==> config.mk <==
export PLATFORM = asap7
export DESIGN_NAME = sr_latch_arbiter
export DESIGN_NICKNAME = d
export VERILOG_FILES = /design/src/rtl/sr_latch_arbiter.sv
export SDC_FILE = /design/constraint.sdc
export NUM_CORES = 1
export LEC_CHECK = 0
export BUFFER_PORTS_ARGS = -buffer_cell BUFx3_ASAP7_75t_R
export CORE_MARGIN = 2
export CORE_UTILIZATION = 48
export CORNER = BC
export DETAILED_ROUTE_END_ITERATION = 6
export HOLD_SLACK_MARGIN = 8.0
export PLACE_DENSITY_LB_ADDON = 0.25
export SLEW_MARGIN = 20
export SYNTH_ARGS = -nofsm -noshare
export SYNTH_HDL_FRONTEND = slang
export SYNTH_SLANG_ARGS = --single-unit
==> constraint.sdc <==
# times in ps, capacitances in fF
create_clock -name clk -period 190 [get_ports clk]
set_clock_uncertainty 5 [all_clocks]
set_input_delay 0 -clock clk [delete_from_list [all_inputs] [get_ports clk]]
set_output_delay 0 -clock clk [all_outputs]
set_load 1 [all_outputs]
==> src/rtl/sr_latch_arbiter.sv <==
`default_nettype none
// ============================================================================
//  Module   : sr_latch_arbiter
//  Purpose  : Shares one cross-coupled NAND SR latch between N_REQ requesters.
//             Set/clear requests are served round-robin. Each transaction
//             drives a timed active-low pulse on Sbar or Rbar (never both),
//             reads back Q, flags a sticky fault on a mismatch and issues a
//             one-cycle ack to the granted requester.
//  Revision : 1.0 - initial release
// ============================================================================
module sr_latch_arbiter #(
    parameter int N_REQ        = 4,   // number of requesters (2..8)
    parameter int PULSE_CYCLES = 2,   // low-pulse width on Sbar/Rbar (>=1)
    parameter int GAP_CYCLES   = 1,   // idle clocks after each transaction (>=1)
    parameter int IDX_W        = 2    // clog2(N_REQ)
) (
    input  logic             clk,
    input  logic             reset,
    input  logic [N_REQ-1:0] req,
    input  logic [N_REQ-1:0] op,
    output logic [N_REQ-1:0] ack,
    output logic             sbar,
    output logic             rbar,
    input  logic             q_in,
    output logic             busy,
    output logic [IDX_W-1:0] grant_idx,
    output logic             fault
);

    // ------------------------------------------------------------------------
    // Constants
    // ------------------------------------------------------------------------
    // One shared down-counter times both the pulse and the gap; it only ever
    // holds (cycles - 1), so clog2 of the larger count is wide enough.
    localparam int c_cnt_max = (PULSE_CYCLES > GAP_CYCLES) ? PULSE_CYCLES : GAP_CYCLES;
    localparam int c_cnt_w   = (c_cnt_max > 1) ? $clog2(c_cnt_max) : 1;
    // Candidate index arithmetic needs one spare bit so ptr + offset never
    // wraps before the explicit modulo-N_REQ correction.
    localparam int c_pos_w   = IDX_W + 1;

    localparam logic [c_cnt_w-1:0] c_pulse_load = c_cnt_w'(PULSE_CYCLES - 1);
    localparam logic [c_cnt_w-1:0] c_gap_load   = c_cnt_w'(GAP_CYCLES - 1);
    localparam logic [c_pos_w-1:0] c_n_req      = c_pos_w'(N_REQ);
    localparam logic [IDX_W-1:0]   c_last_idx   = IDX_W'(N_REQ - 1);

    typedef enum logic [1:0] {
        S_IDLE  = 2'd0,
        S_PULSE = 2'd1,
        S_CHECK = 2'd2,
        S_GAP   = 2'd3
    } state_t;

    // ------------------------------------------------------------------------
    // Registered state
    // ------------------------------------------------------------------------
    state_t             r_state;
    logic [c_cnt_w-1:0] r_cnt;
    logic [IDX_W-1:0]   r_ptr;     // round-robin search start
    logic [IDX_W-1:0]   r_grant;   // current / last granted requester
    logic               r_cmd;     // op captured at grant: 1 = set, 0 = clear
    logic               r_sbar;
    logic               r_rbar;
    logic [N_REQ-1:0]   r_ack;
    logic               r_fault;

    // ------------------------------------------------------------------------
    // Combinational next values
    // ------------------------------------------------------------------------
    state_t             w_state_nxt;
    logic [c_cnt_w-1:0] w_cnt_nxt;
    logic [IDX_W-1:0]   w_ptr_nxt;
    logic [IDX_W-1:0]   w_grant_nxt;
    logic               w_cmd_nxt;
    logic               w_sbar_nxt;
    logic               w_rbar_nxt;
    logic [N_REQ-1:0]   w_ack_nxt;
    logic               w_fault_nxt;

    // Arbiter results
    logic               w_found;
    logic [IDX_W-1:0]   w_sel_idx;
    logic [c_pos_w-1:0] w_pos;
    logic [IDX_W-1:0]   w_cand;
    logic               w_sel_op;
    logic [IDX_W-1:0]   w_sel_inc;

    // Round-robin search: first requester at or above r_ptr, wrapping to 0.
    always_comb begin
        w_found   = 1'b0;
        w_sel_idx = '0;
        w_pos     = '0;
        w_cand    = '0;
        for (int i = 0; i < N_REQ; i++) begin
            w_pos = {1'b0, r_ptr} + c_pos_w'(i);
            if (w_pos >= c_n_req) begin
                w_pos = w_pos - c_n_req;
            end
            w_cand = w_pos[IDX_W-1:0];
            if (!w_found && req[w_cand]) begin
                w_found   = 1'b1;
                w_sel_idx = w_cand;
            end
        end
    end

    // Command of the selected requester and the pointer value after it.
    always_comb begin
        w_sel_op  = op[w_sel_idx];
        w_sel_inc = (w_sel_idx == c_last_idx) ? '0 : (w_sel_idx + 1'b1);
    end

    // Next-state and output logic; lines default high so only an explicit
    // PULSE assignment can pull one low, and never both at once.
    always_comb begin
        w_state_nxt = r_state;
        w_cnt_nxt   = r_cnt;
        w_ptr_nxt   = r_ptr;
        w_grant_nxt = r_grant;
        w_cmd_nxt   = r_cmd;
        w_sbar_nxt  = 1'b1;
        w_rbar_nxt  = 1'b1;
        w_ack_nxt   = '0;
        w_fault_nxt = r_fault;

        case (r_state)
            S_IDLE: begin
                if (w_found) begin
                    w_grant_nxt = w_sel_idx;
                    w_cmd_nxt   = w_sel_op;
                    w_ptr_nxt   = w_sel_inc;
                    if (q_in == w_sel_op) begin
                        // Latch already holds the requested value: no pulse.
                        w_state_nxt = S_CHECK;
                    end else begin
                        w_state_nxt = S_PULSE;
                        w_cnt_nxt   = c_pulse_load;
                        w_sbar_nxt  = ~w_sel_op;
                        w_rbar_nxt  = w_sel_op;
                    end
                end
            end

            S_PULSE: begin
                if (r_cnt == '0) begin
                    // Both lines return high on this edge.
                    w_state_nxt = S_CHECK;
                end else begin
                    w_cnt_nxt  = r_cnt - 1'b1;
                    w_sbar_nxt = ~r_cmd;
                    w_rbar_nxt = r_cmd;
                end
            end

            S_CHECK: begin
                if (q_in != r_cmd) begin
                    w_fault_nxt = 1'b1;
                end
                w_ack_nxt   = N_REQ'(1) << r_grant;
                w_state_nxt = S_GAP;
                w_cnt_nxt   = c_gap_load;
            end

            S_GAP: begin
                if (r_cnt == '0) begin
                    w_state_nxt = S_IDLE;
                end else begin
                    w_cnt_nxt = r_cnt - 1'b1;
                end
            end

            default: begin
                w_state_nxt = S_IDLE;
            end
        endcase
    end

    // State register; reset aborts any pulse and discards the pending grant.
    always_ff @(posedge clk) begin
        if (reset) begin
            r_state <= S_IDLE;
            r_cnt   <= '0;
            r_ptr   <= '0;
            r_grant <= '0;
            r_cmd   <= 1'b0;
            r_sbar  <= 1'b1;
            r_rbar  <= 1'b1;
            r_ack   <= '0;
            r_fault <= 1'b0;
        end else begin
            r_state <= w_state_nxt;
            r_cnt   <= w_cnt_nxt;
            r_ptr   <= w_ptr_nxt;
            r_grant <= w_grant_nxt;
            r_cmd   <= w_cmd_nxt;
            r_sbar  <= w_sbar_nxt;
            r_rbar  <= w_rbar_nxt;
            r_ack   <= w_ack_nxt;
            r_fault <= w_fault_nxt;
        end
    end

    // ------------------------------------------------------------------------
    // Outputs
    // ------------------------------------------------------------------------
    assign sbar      = r_sbar;
    assign rbar      = r_rbar;
    assign ack       = r_ack;
    assign grant_idx = r_grant;
    assign fault     = r_fault;
    assign busy      = (r_state != S_IDLE);

endmodule
`default_nettype wire

; ---- Word level (Yosys, flattened, before mapping)
; Index checks and enable logic that the tools add are counted.
[op_classes]
addsub = 9
mul = 0
div_mod_pow = 0
order_cmp = 9
n_eq_ne = 10
shifts = 1
n_mux = 40
n_bitwise = 3
reduce_logical = 14
[op_table]
columns = op, n
row1 = two-way mux 2 bit, 13
row2 = two-way mux 1 bit, 18
row3 = "< comparator 2 x 3 -> 1 bit, second input constant", 5
row4 = binary-select mux 1 bit (select 2 bit), 5
row5 = "greater-or-equal comparator 3 bit, second input constant", 3
row6 = "inequality test 2 bit, second input constant", 4
row7 = case mux 2 bit (4 select lines), 1
row8 = "subtractor 2 x 1 -> 2 bit, second input constant", 4
row9 = "adder 2 x 2 -> 3 bit, second input constant", 2
row10 = "== test 2 bit, second input constant", 3
row11 = AND reduction 2 bit, 3
row12 = case mux 1 bit (2 select lines), 2
row13 = OR reduction 2 bit, 2
row14 = "left shift 1 x 2 -> 4 bit, first input constant", 1
row15 = "adder 2 x 1 -> 3 bit, second input constant", 1
row16 = "greater-or-equal comparator 2 x 3 -> 1 bit, second input constant", 1
row17 = logical AND 1 bit, 3
row18 = zero test 1 bit, 3
row19 = NOT 1 bit, 3
row20 = case mux 1 bit (3 select lines), 1
row21 = AND reduction 3 bit, 1
row22 = "adder 2 x 1 -> 2 bit, second input constant", 1
row23 = "== test 2 x 1 -> 1 bit, second input constant", 1
row24 = zero test 2 bit, 1
row25 = 4 further kinds, 4
[word_totals]
regBits = 15
latch_bits = 0
ram_bits = 0
romBits = 0
inputBits = 11
output_inout_bits = 10
word_cells = 95
n_memories = 0

; ---- Logic depth before layout (Yosys ltp)
; Gate-level depths: netlist (run 1).
[logic_depth]
ltp_word = 20
mapped_depth = 7
ltp_nobuf = 7

; ---- Worst setup path after synthesis (run 1)
; Ideal clock, no wire load.
[synth_timing]
path_kind = register -> register
startpoint = register r_ptr[0]
endpoint = register r_cnt
setup_ps = 15.4
arrival_ps = 174.9
required_time_ps = 169.6
slack_ps = -5.3
stages_incl_launch_ff = 8
path_buffers = 0
period_less_slack_ps = 195.3
cell_sequence = DFFHQNx1 AO21x1 NAND2x1 OA211x2 AOI21x1 XOR2x2 AO221x1 AO32x1
[synth_via]
elab_chain_cells = 19
word_cells_on_any_way = 43
classes_between = add/sub (7) / order compare (4) / eq/ne (3) / mux (22) / reduce/logical (7)
[synth_rtl]
columns = item, line_no
row1 = from (decl), 58  ; logic [IDX_W-1:0] r_ptr;
row2 = from (signal assigned), 192  ; r_ptr <= w_ptr_nxt;
row3 = branches (longest 18 deep; another with adder 2 x 1 -> 3 bit), --
row4 = AND reduction 2 bit (no source line) *, --
row5 = to (signal assigned), 191  ; r_cnt <= w_cnt_nxt;
row6 = to (decl), 57  ; logic [c_cnt_w-1:0] r_cnt;
; Mark *: on every way between the ends. The select of a mux whose other input is x is not followed.
; A chain may end at the register's enable or synchronous reset.

; ---- Final worst setup path (run 1)
; Ends and elaborated chain as after synthesis.

==> reports/metrics.csv, run 1 <==
stage;metric;value;unit
sta;Max Clock Freq;5250;MHz
sta;Max-slew headroom;87.6;%
synthesis;area share of the leading cell type in the synthesized netlist;36.0;%
critical_path;critical path class;reg -> reg;
placement;gpl congestion;0.515;
floorplanning;Initial Util;50.3;%
final_layout;share of cells above drive strength 1;44.8;%
synthesis;post-synth cell types;27;
critical_path;worst-path cell chain;AO21x1 -> NAND2x1 -> OA211x2 -> AO21x1 -> XNOR2x1 -> AO221x1 -> AO32x1;
route;WL/cell;1.38;um
route;vias;959;
sta;Final WS setup;-0.468;ps
critical_path;critical path's largest stage delay;44;ps
critical_path;Worst EP required;217;ps
route;Initial DRT Pass Iterations;3;
sta;hold slack;8.67;ps
global_route;vias in the first global route;886;
critical_path;Levels on crit path;7;
synthesis;share of flip-flops with an asynchronous set or reset;0;%
worst_hold_path;Hold Crit Class;in -> reg;
synthesis;Synth area leader;DFFHQNx1;
sta;Final period util;100;%
cts;setup repair bufs after CTS;0;
synthesis;Syn. warnings;1;
critical_path;R2R cell count;7;
final_layout;antenna cells;0;
global_route;GR Overflow Total;0;
cts;CTS Sinks;15;
route;routed vias/inst;5.64;
cts;clock buffer depth;2;
pwr;overall power;0.000709;W
critical_path;Worst Setup Start Kind;register;
route;Iteration-0 DRC Markers;39;
synthesis;syn_nets;109;
cts;worst skew pair latency;32;ps
synthesis;count leader, synth;INVx1;
global_route;first-pass GRT wire length;402;um
floorplanning;Rows;18;
global_route;largest net degree at the start of global routing;10;
pwr;pwr/cell area;43700;mW/mm^2
sta;final setup violating endpoints;1;
synthesis;Most used DFF post-synth;DFFHQNx1;
floorplanning;Die H;9.03;um
cts;CTS tree;built;
placement;Port Buf Inserts;20;
placement;Detail Placement HPWL;192;um
critical_path;Crit-path slowest cell;DFFHQNx1;
critical_path;family with the most delay on the worst path;compound AO/OA/AOI/OAI gates;
sta;RSZ-0062 raised after global routing;true;
worst_hold_path;worst hold start;q_in;
sta;crit path time final;190;ps
critical_path;CP bufs+invs;0;
placement;pre-CTS WS;-4.70;ps
status;status;finished, violations left;
sta;Hold Vio Cnt, Final;0;
pwr;LEAKAGE;9.68;nW
run;Max-cap violations;0;
final_layout;area grow syn2layout;33.4;%
cts;cts bufs inserted;3;
critical_path;Critical Path Start;r_ptr[0];
synthesis;Syn Inst Count;98;
route;WL final;235;um
critical_path;Crit path arrival time;217;ps
final_layout;Total Nets Final;146;
cts;root buffer cell;BUFx2;
sta;Slew Limit Fails;0;
route;WL M3;104;um
synthesis;Seq/Total Area, Yosys;36.0;%
floorplanning;die span in x;9.03;um
synthesis;post-synthesis area per instance;0.124;sq um
floorplanning;core area;24.1;sq um
worst_hold_path;hold depth;5;
cts;clock slew at reported path FFs;20;ps
critical_path;Reg2Reg Launch Point;r_ptr[0];
route;WL M4;27;um
floorplanning;io pins;21;
route;Residual DRC;0;
status;failing checks;setup timing;
cts;H-Tree Depth;1;
pwr;Max VDD drop;18200;uV
critical_path;worst-path fanout max;3;
global_route;total track usage;3.86;%
route;WL M2;94;um
placement;placed cell count;158;
route;post-route ant nets;0;
critical_path;Worst setup EP type;register;
final_layout;fin cells;170;
critical_path;most used cell, CP;AO21x1;
synthesis;flops & latches, synth;15;
floorplanning;Die ar.;81.5;sq um
synthesis;Post-synth top cells;INVx1, DFFHQNx1, AND3x1, AO21x1;
route;top sig layer;M5;
synthesis;Syn Std Cell Area;12.1;sq um
sta;pin slew with the least headroom to its limit;39.7;ps
synthesis;top cells by area, synth;DFFHQNx1, INVx1, OA211x2;
[power breakdown]
part           internal (W)  switching, W
registers          0.000198     0.0000338
logic              0.000223      0.000187
clock network     0.0000281     0.0000389
[flip-flops by register name (all words and copies together), names as in the netlist]
signal and cells:
grant_idx 2, rbar 1, r_ptr 2, ack 4, r_state 2, fault 1, sbar 1, r_cnt 1
r_cmd 1
[metal layers]
metal,track usage (%),vias to the layer above
M1,-,408
M2,8.41,501
M3,7.09,45
M7,0,-
M5,1.51,0
M4,1.90,5
M6,0,0
[worst register-to-register path: cells and delay by family, from the launching register on]
family	cells	stage delay [ps]
xor gates and xnor gates	1	19
DFF	1	44
AOI/OAI and AO/OA	5	112
and+or+nand+nor	1	11
[path summary, 6_finish.rpt]
path / to / slack (ps)
worst max register to register: r_cnt / -0.5
worst min-delay path: r_state[1] / 9
worst min register to register: ack[1] / 37
worst max-delay path: r_cnt / -0.5
[through the flow]
| step | TNS [ps] | utilization, % | instance area, sq um |
|---|---|---|---|
| after global placement | -1.26 | 63.4 | 15.3 |
| after detailed placement | -5.06 | 63.4 | 15.3 |
| final | -0.468 | 67.1 | 16.2 |
| after global routing | -14.4 | 67.1 | 16.2 |
| after CTS | -1.14 | 67.0 | 16.2 |
| after floorplan | -4.32 | - | 12.1 |
[kinds of logic (layout without fill, tap and decap cells)]
group | after synthesis | in the layout | share of synthesized area [%]
AOI/OAI and AO/OA | 31 | 31 | 31.0
and+or+nand+nor | 25 | 25 | 18.8
buffers and inverters | 23 | 59 | 8.76
DFF | 15 | 15 | 36.0
xor gates and xnor gates | 4 | 4 | 5.40
[layout make-up]
class                      instances  area (sq um)
timing repair buffer              33          2.77
fill                             133          7.95
multi-input combinational         60          6.72
inverter                          22         0.991
clock buffer                       4         0.292
sequential                        15          4.37
tap                               36          1.05
[what timing repair did]
action                                  CTS  global route
pin swaps                                 2             2
cloned                                    0             0
hold buffers                              8             0
gates resized for setup                   0             1
hold endpoints to repair                  9             0
endpoints found under the setup margin    1             3
[placed cells by master, fill, tap and decap left out]
| master | instances |
|---|---|
| INVx3 | 1 |
| XNOR2x2 | 2 |
| AO221x1 | 2 |
| AND2x2 | 3 |
| OAI21x1 | 1 |
| INVx1 | 21 |
| OR4x1 | 1 |
| BUFx2 | 12 |
| OR2x2 | 2 |
| AO21x2 | 1 |
| AND3x1 | 7 |
| NAND2x1 | 6 |
| OA211x2 | 6 |
| OR3x1 | 3 |
| AOI221x1 | 1 |
| AO21x1 | 6 |
| BUFx3 | 25 |
| AND2x4 | 1 |
| DFFHQNx1 | 15 |
| OR5x1 | 1 |
| AOI211x1 | 2 |
| NOR2x1 | 1 |
| AO221x2 | 2 |
| OA21x2 | 4 |
| AOI22x1 | 2 |
| AOI21x1 | 3 |
| XNOR2x1 | 1 |
| AO32x1 | 1 |
| XOR2x2 | 1 |
No activity file was read; power rests on OpenSTA's default activity.
==> inputs of run 2 (changes only) <==
Settings changed: BUFFER_PORTS_ARGS -buffer_cell BUFx3_ASAP7_75t_R to -buffer_cell BUFx2_ASAP7_75t_R.
==> run 2 against run 1 <==
  * The flow still finishes with violations (setup timing)
  * Critical path depth unchanged
  * Combinational power decreased by 4%
  * Via count shrank 2.0%
  * Fmax down 1.4%
  * Core utilization decreased by 2.2 points
  * Hold slack got worse by 0.32 ps
  * Count of clock-buffer cells in the layout unchanged
  * Die area unchanged
  * Clock power barely moved
  * Sequential cell count unchanged
  * Highest routed layer unchanged
==> reports/metrics.csv, run 2 (synthesis results as in run 1) <==
stage;metric;value;unit;change
sta;Hold Vio Cnt, Final;0;;unchanged
route;Residual DRC;0;;unchanged
sta;Slew Limit Fails;0;;unchanged
placement;pre-CTS WS;-3.43;ps;+1.27 ps
critical_path;critical path class;reg -> reg;;
critical_path;Worst EP required;210;ps;-7 ps
critical_path;Worst Setup Start Kind;register;;
global_route;vias in the first global route;893;;+0.79%
critical_path;critical path's largest stage delay;45;ps;about the same
status;failing checks;setup timing;;
critical_path;CP bufs+invs;0;;unchanged
critical_path;family with the most delay on the worst path;compound AO/OA/AOI/OAI gates;;
placement;placed cell count;158;;unchanged
sta;RSZ-0062 raised after global routing;true;;
global_route;largest net degree at the start of global routing;10;;unchanged
global_route;GR Overflow Total;0;;unchanged
route;WL final;237;um;+0.85%
status;status;finished, violations left;;
final_layout;share of cells above drive strength 1;42.7;%;-2.0 points
cts;CTS Sinks;15;;unchanged
cts;worst skew pair latency;32;ps;about the same
cts;H-Tree Depth;1;;unchanged
placement;Port Buf Inserts;20;;unchanged
final_layout;Finished Core Util;64.9;%;-2.2 points
route;WL M2;100;um;+6.4%
sta;Max Clock Freq;5180;MHz;-1.4%
critical_path;Critical Path Start;r_ptr[0];;
final_layout;max FFs per register;4;;unchanged
cts;root buffer cell;BUFx2;;
cts;CTS tree;built;;
run;Max-cap violations;0;;unchanged
final_layout;commonest non-fill, non-tap cell in the layout;BUFx2;;
final_layout;antenna cells;0;;unchanged
final_layout;fin cells;167;;-1.8%
route;Initial DRT Pass Iterations;4;;+1
placement;Detail Placement HPWL;196;um;+1.8%
global_route;total track usage;3.71;%;-0.15 points
worst_hold_path;worst hold start;req[1];;
floorplanning;Initial Util;50.3;%;unchanged
critical_path;Crit-path slowest cell;DFFHQNx1;;
route;Iteration-0 DRC Markers;29;;-26%
cts;clock slew at reported path FFs;20;ps;about the same
sta;Final WS setup;-3.09;ps;-2.62 ps
critical_path;Reg2Reg Launch Point;r_ptr[0];;
final_layout;area grow syn2layout;29.1;%;
route;WL M4;23;um;-15%
sta;final setup violating endpoints;2;;+1
final_layout;# fillers;136;;+2.3%
final_layout;Total Nets Final;143;;-2.1%
pwr;Max VDD drop;16900;uV;-7.2%
route;routed vias/inst;5.63;;-0.22%
critical_path;worst-path cell chain;AO21x1 -> NAND2x1 -> OA211x2 -> AOI21x1 -> XOR2x2 -> AO221x1 -> AO32x1;;
floorplanning;Die H;9.03;um;unchanged
cts;cts bufs inserted;3;;unchanged
placement;gpl congestion;0.518;;+0.54%
sta;crit path time final;193;ps;+2.62 ps
route;top sig layer;M5;;
route;WL/cell;1.42;um;+2.7%
sta;pin slew with the least headroom to its limit;38.2;ps;-1.42 ps
critical_path;Worst setup EP type;register;;
critical_path;Crit path arrival time;213;ps;-4 ps
cts;clock buffer depth;2;;unchanged
pwr;LEAKAGE;9.00;nW;-7.0%
route;vias;940;;-2.0%
route;WL M3;106;um;+1.9%
worst_hold_path;Hold Crit Class;in -> reg;;
floorplanning;Rows;18;;unchanged
global_route;first-pass GRT wire length;389;um;-3.2%
floorplanning;die span in x;9.03;um;unchanged
sta;Final period util;102;%;+1.4 points
sta;Max-slew headroom;88.0;%;+0.44 points
final_layout;most frequent cells in the layout;BUFx2, INVx1, DFFHQNx1;;
pwr;pwr/cell area;44200;mW/mm^2;+0.93%
floorplanning;core area;24.1;sq um;unchanged
floorplanning;Die ar.;81.5;sq um;unchanged
critical_path;worst-path fanout max;3;;unchanged
floorplanning;io pins;21;;unchanged
route;post-route ant nets;0;;unchanged
-- run 2: final timing paths --
path | end | slack (ps) | cells after the start
setup / recovery | r_cnt | -3 | 7
hold / removal | r_ptr[0] | 8 | 5
setup reg to reg | r_cnt | -3 | 7
hold reg to reg | ack[0] | 37 | 1
-- run 2: cell type report --
class                      count  area [sq um]  area share (%)
multi-input combinational     60          6.71            42.8
sequential                    15          4.37            27.9
timing repair buffer          30          2.26            14.4
tap                           36          1.05            6.70
inverter                      22         0.991            6.33
clock buffer                   4         0.292            1.86
-- run 2: timing repair --
action,CTS,global route
cloned,0,0
hold buffers,5,0
setup endpoints to repair,1,2
hold endpoints to repair,9,0
setup buffers,0,0
pin swaps,2,1
gates resized for setup,0,0
-- run 2: where the power goes --
part	internal (W)	switching, W	leakage (nW)	total, W
Clock	0.0000281	0.0000388	0.174	0.0000669
Sequential	0.000198	0.0000339	2.37	0.000231
Combinational	0.000207	0.000186	6.45	0.000394
-- run 2: tightest hold or removal path, delay by kind of cell --
kind                   cells  cell delay, ps
AOI/OAI and AO/OA          2              18
buffers and inverters      2              19
and+or+nand+nor            1              21
-- run 2: metrics by stage --
| step | instance area, sq um | total power (W) | TNS [ps] | hold slack [ps] |
|---|---|---|---|---|
| after floorplan | 12.1 | 0.000545 | -4.32 | -10.3 |
| final | 15.7 | 0.000692 | -5.01 | 8.35 |
| after global routing | 15.7 | 0.000719 | -13.6 | 9.32 |
| after global placement | 15.0 | 0.000625 | -1.38 | 9.37 |
| after detailed placement | 15.0 | 0.000630 | -3.43 | 8.88 |
| after CTS | 15.7 | 0.000695 | -0.791 | 8.47 |
-- run 2: per-layer routing --
layer	GRT usage, %	up-vias
M1	-	403
M2	7.74	491
M3	7.28	41
M4	1.69	5
M5	1.35	0
M6	0	0
M7	0	-
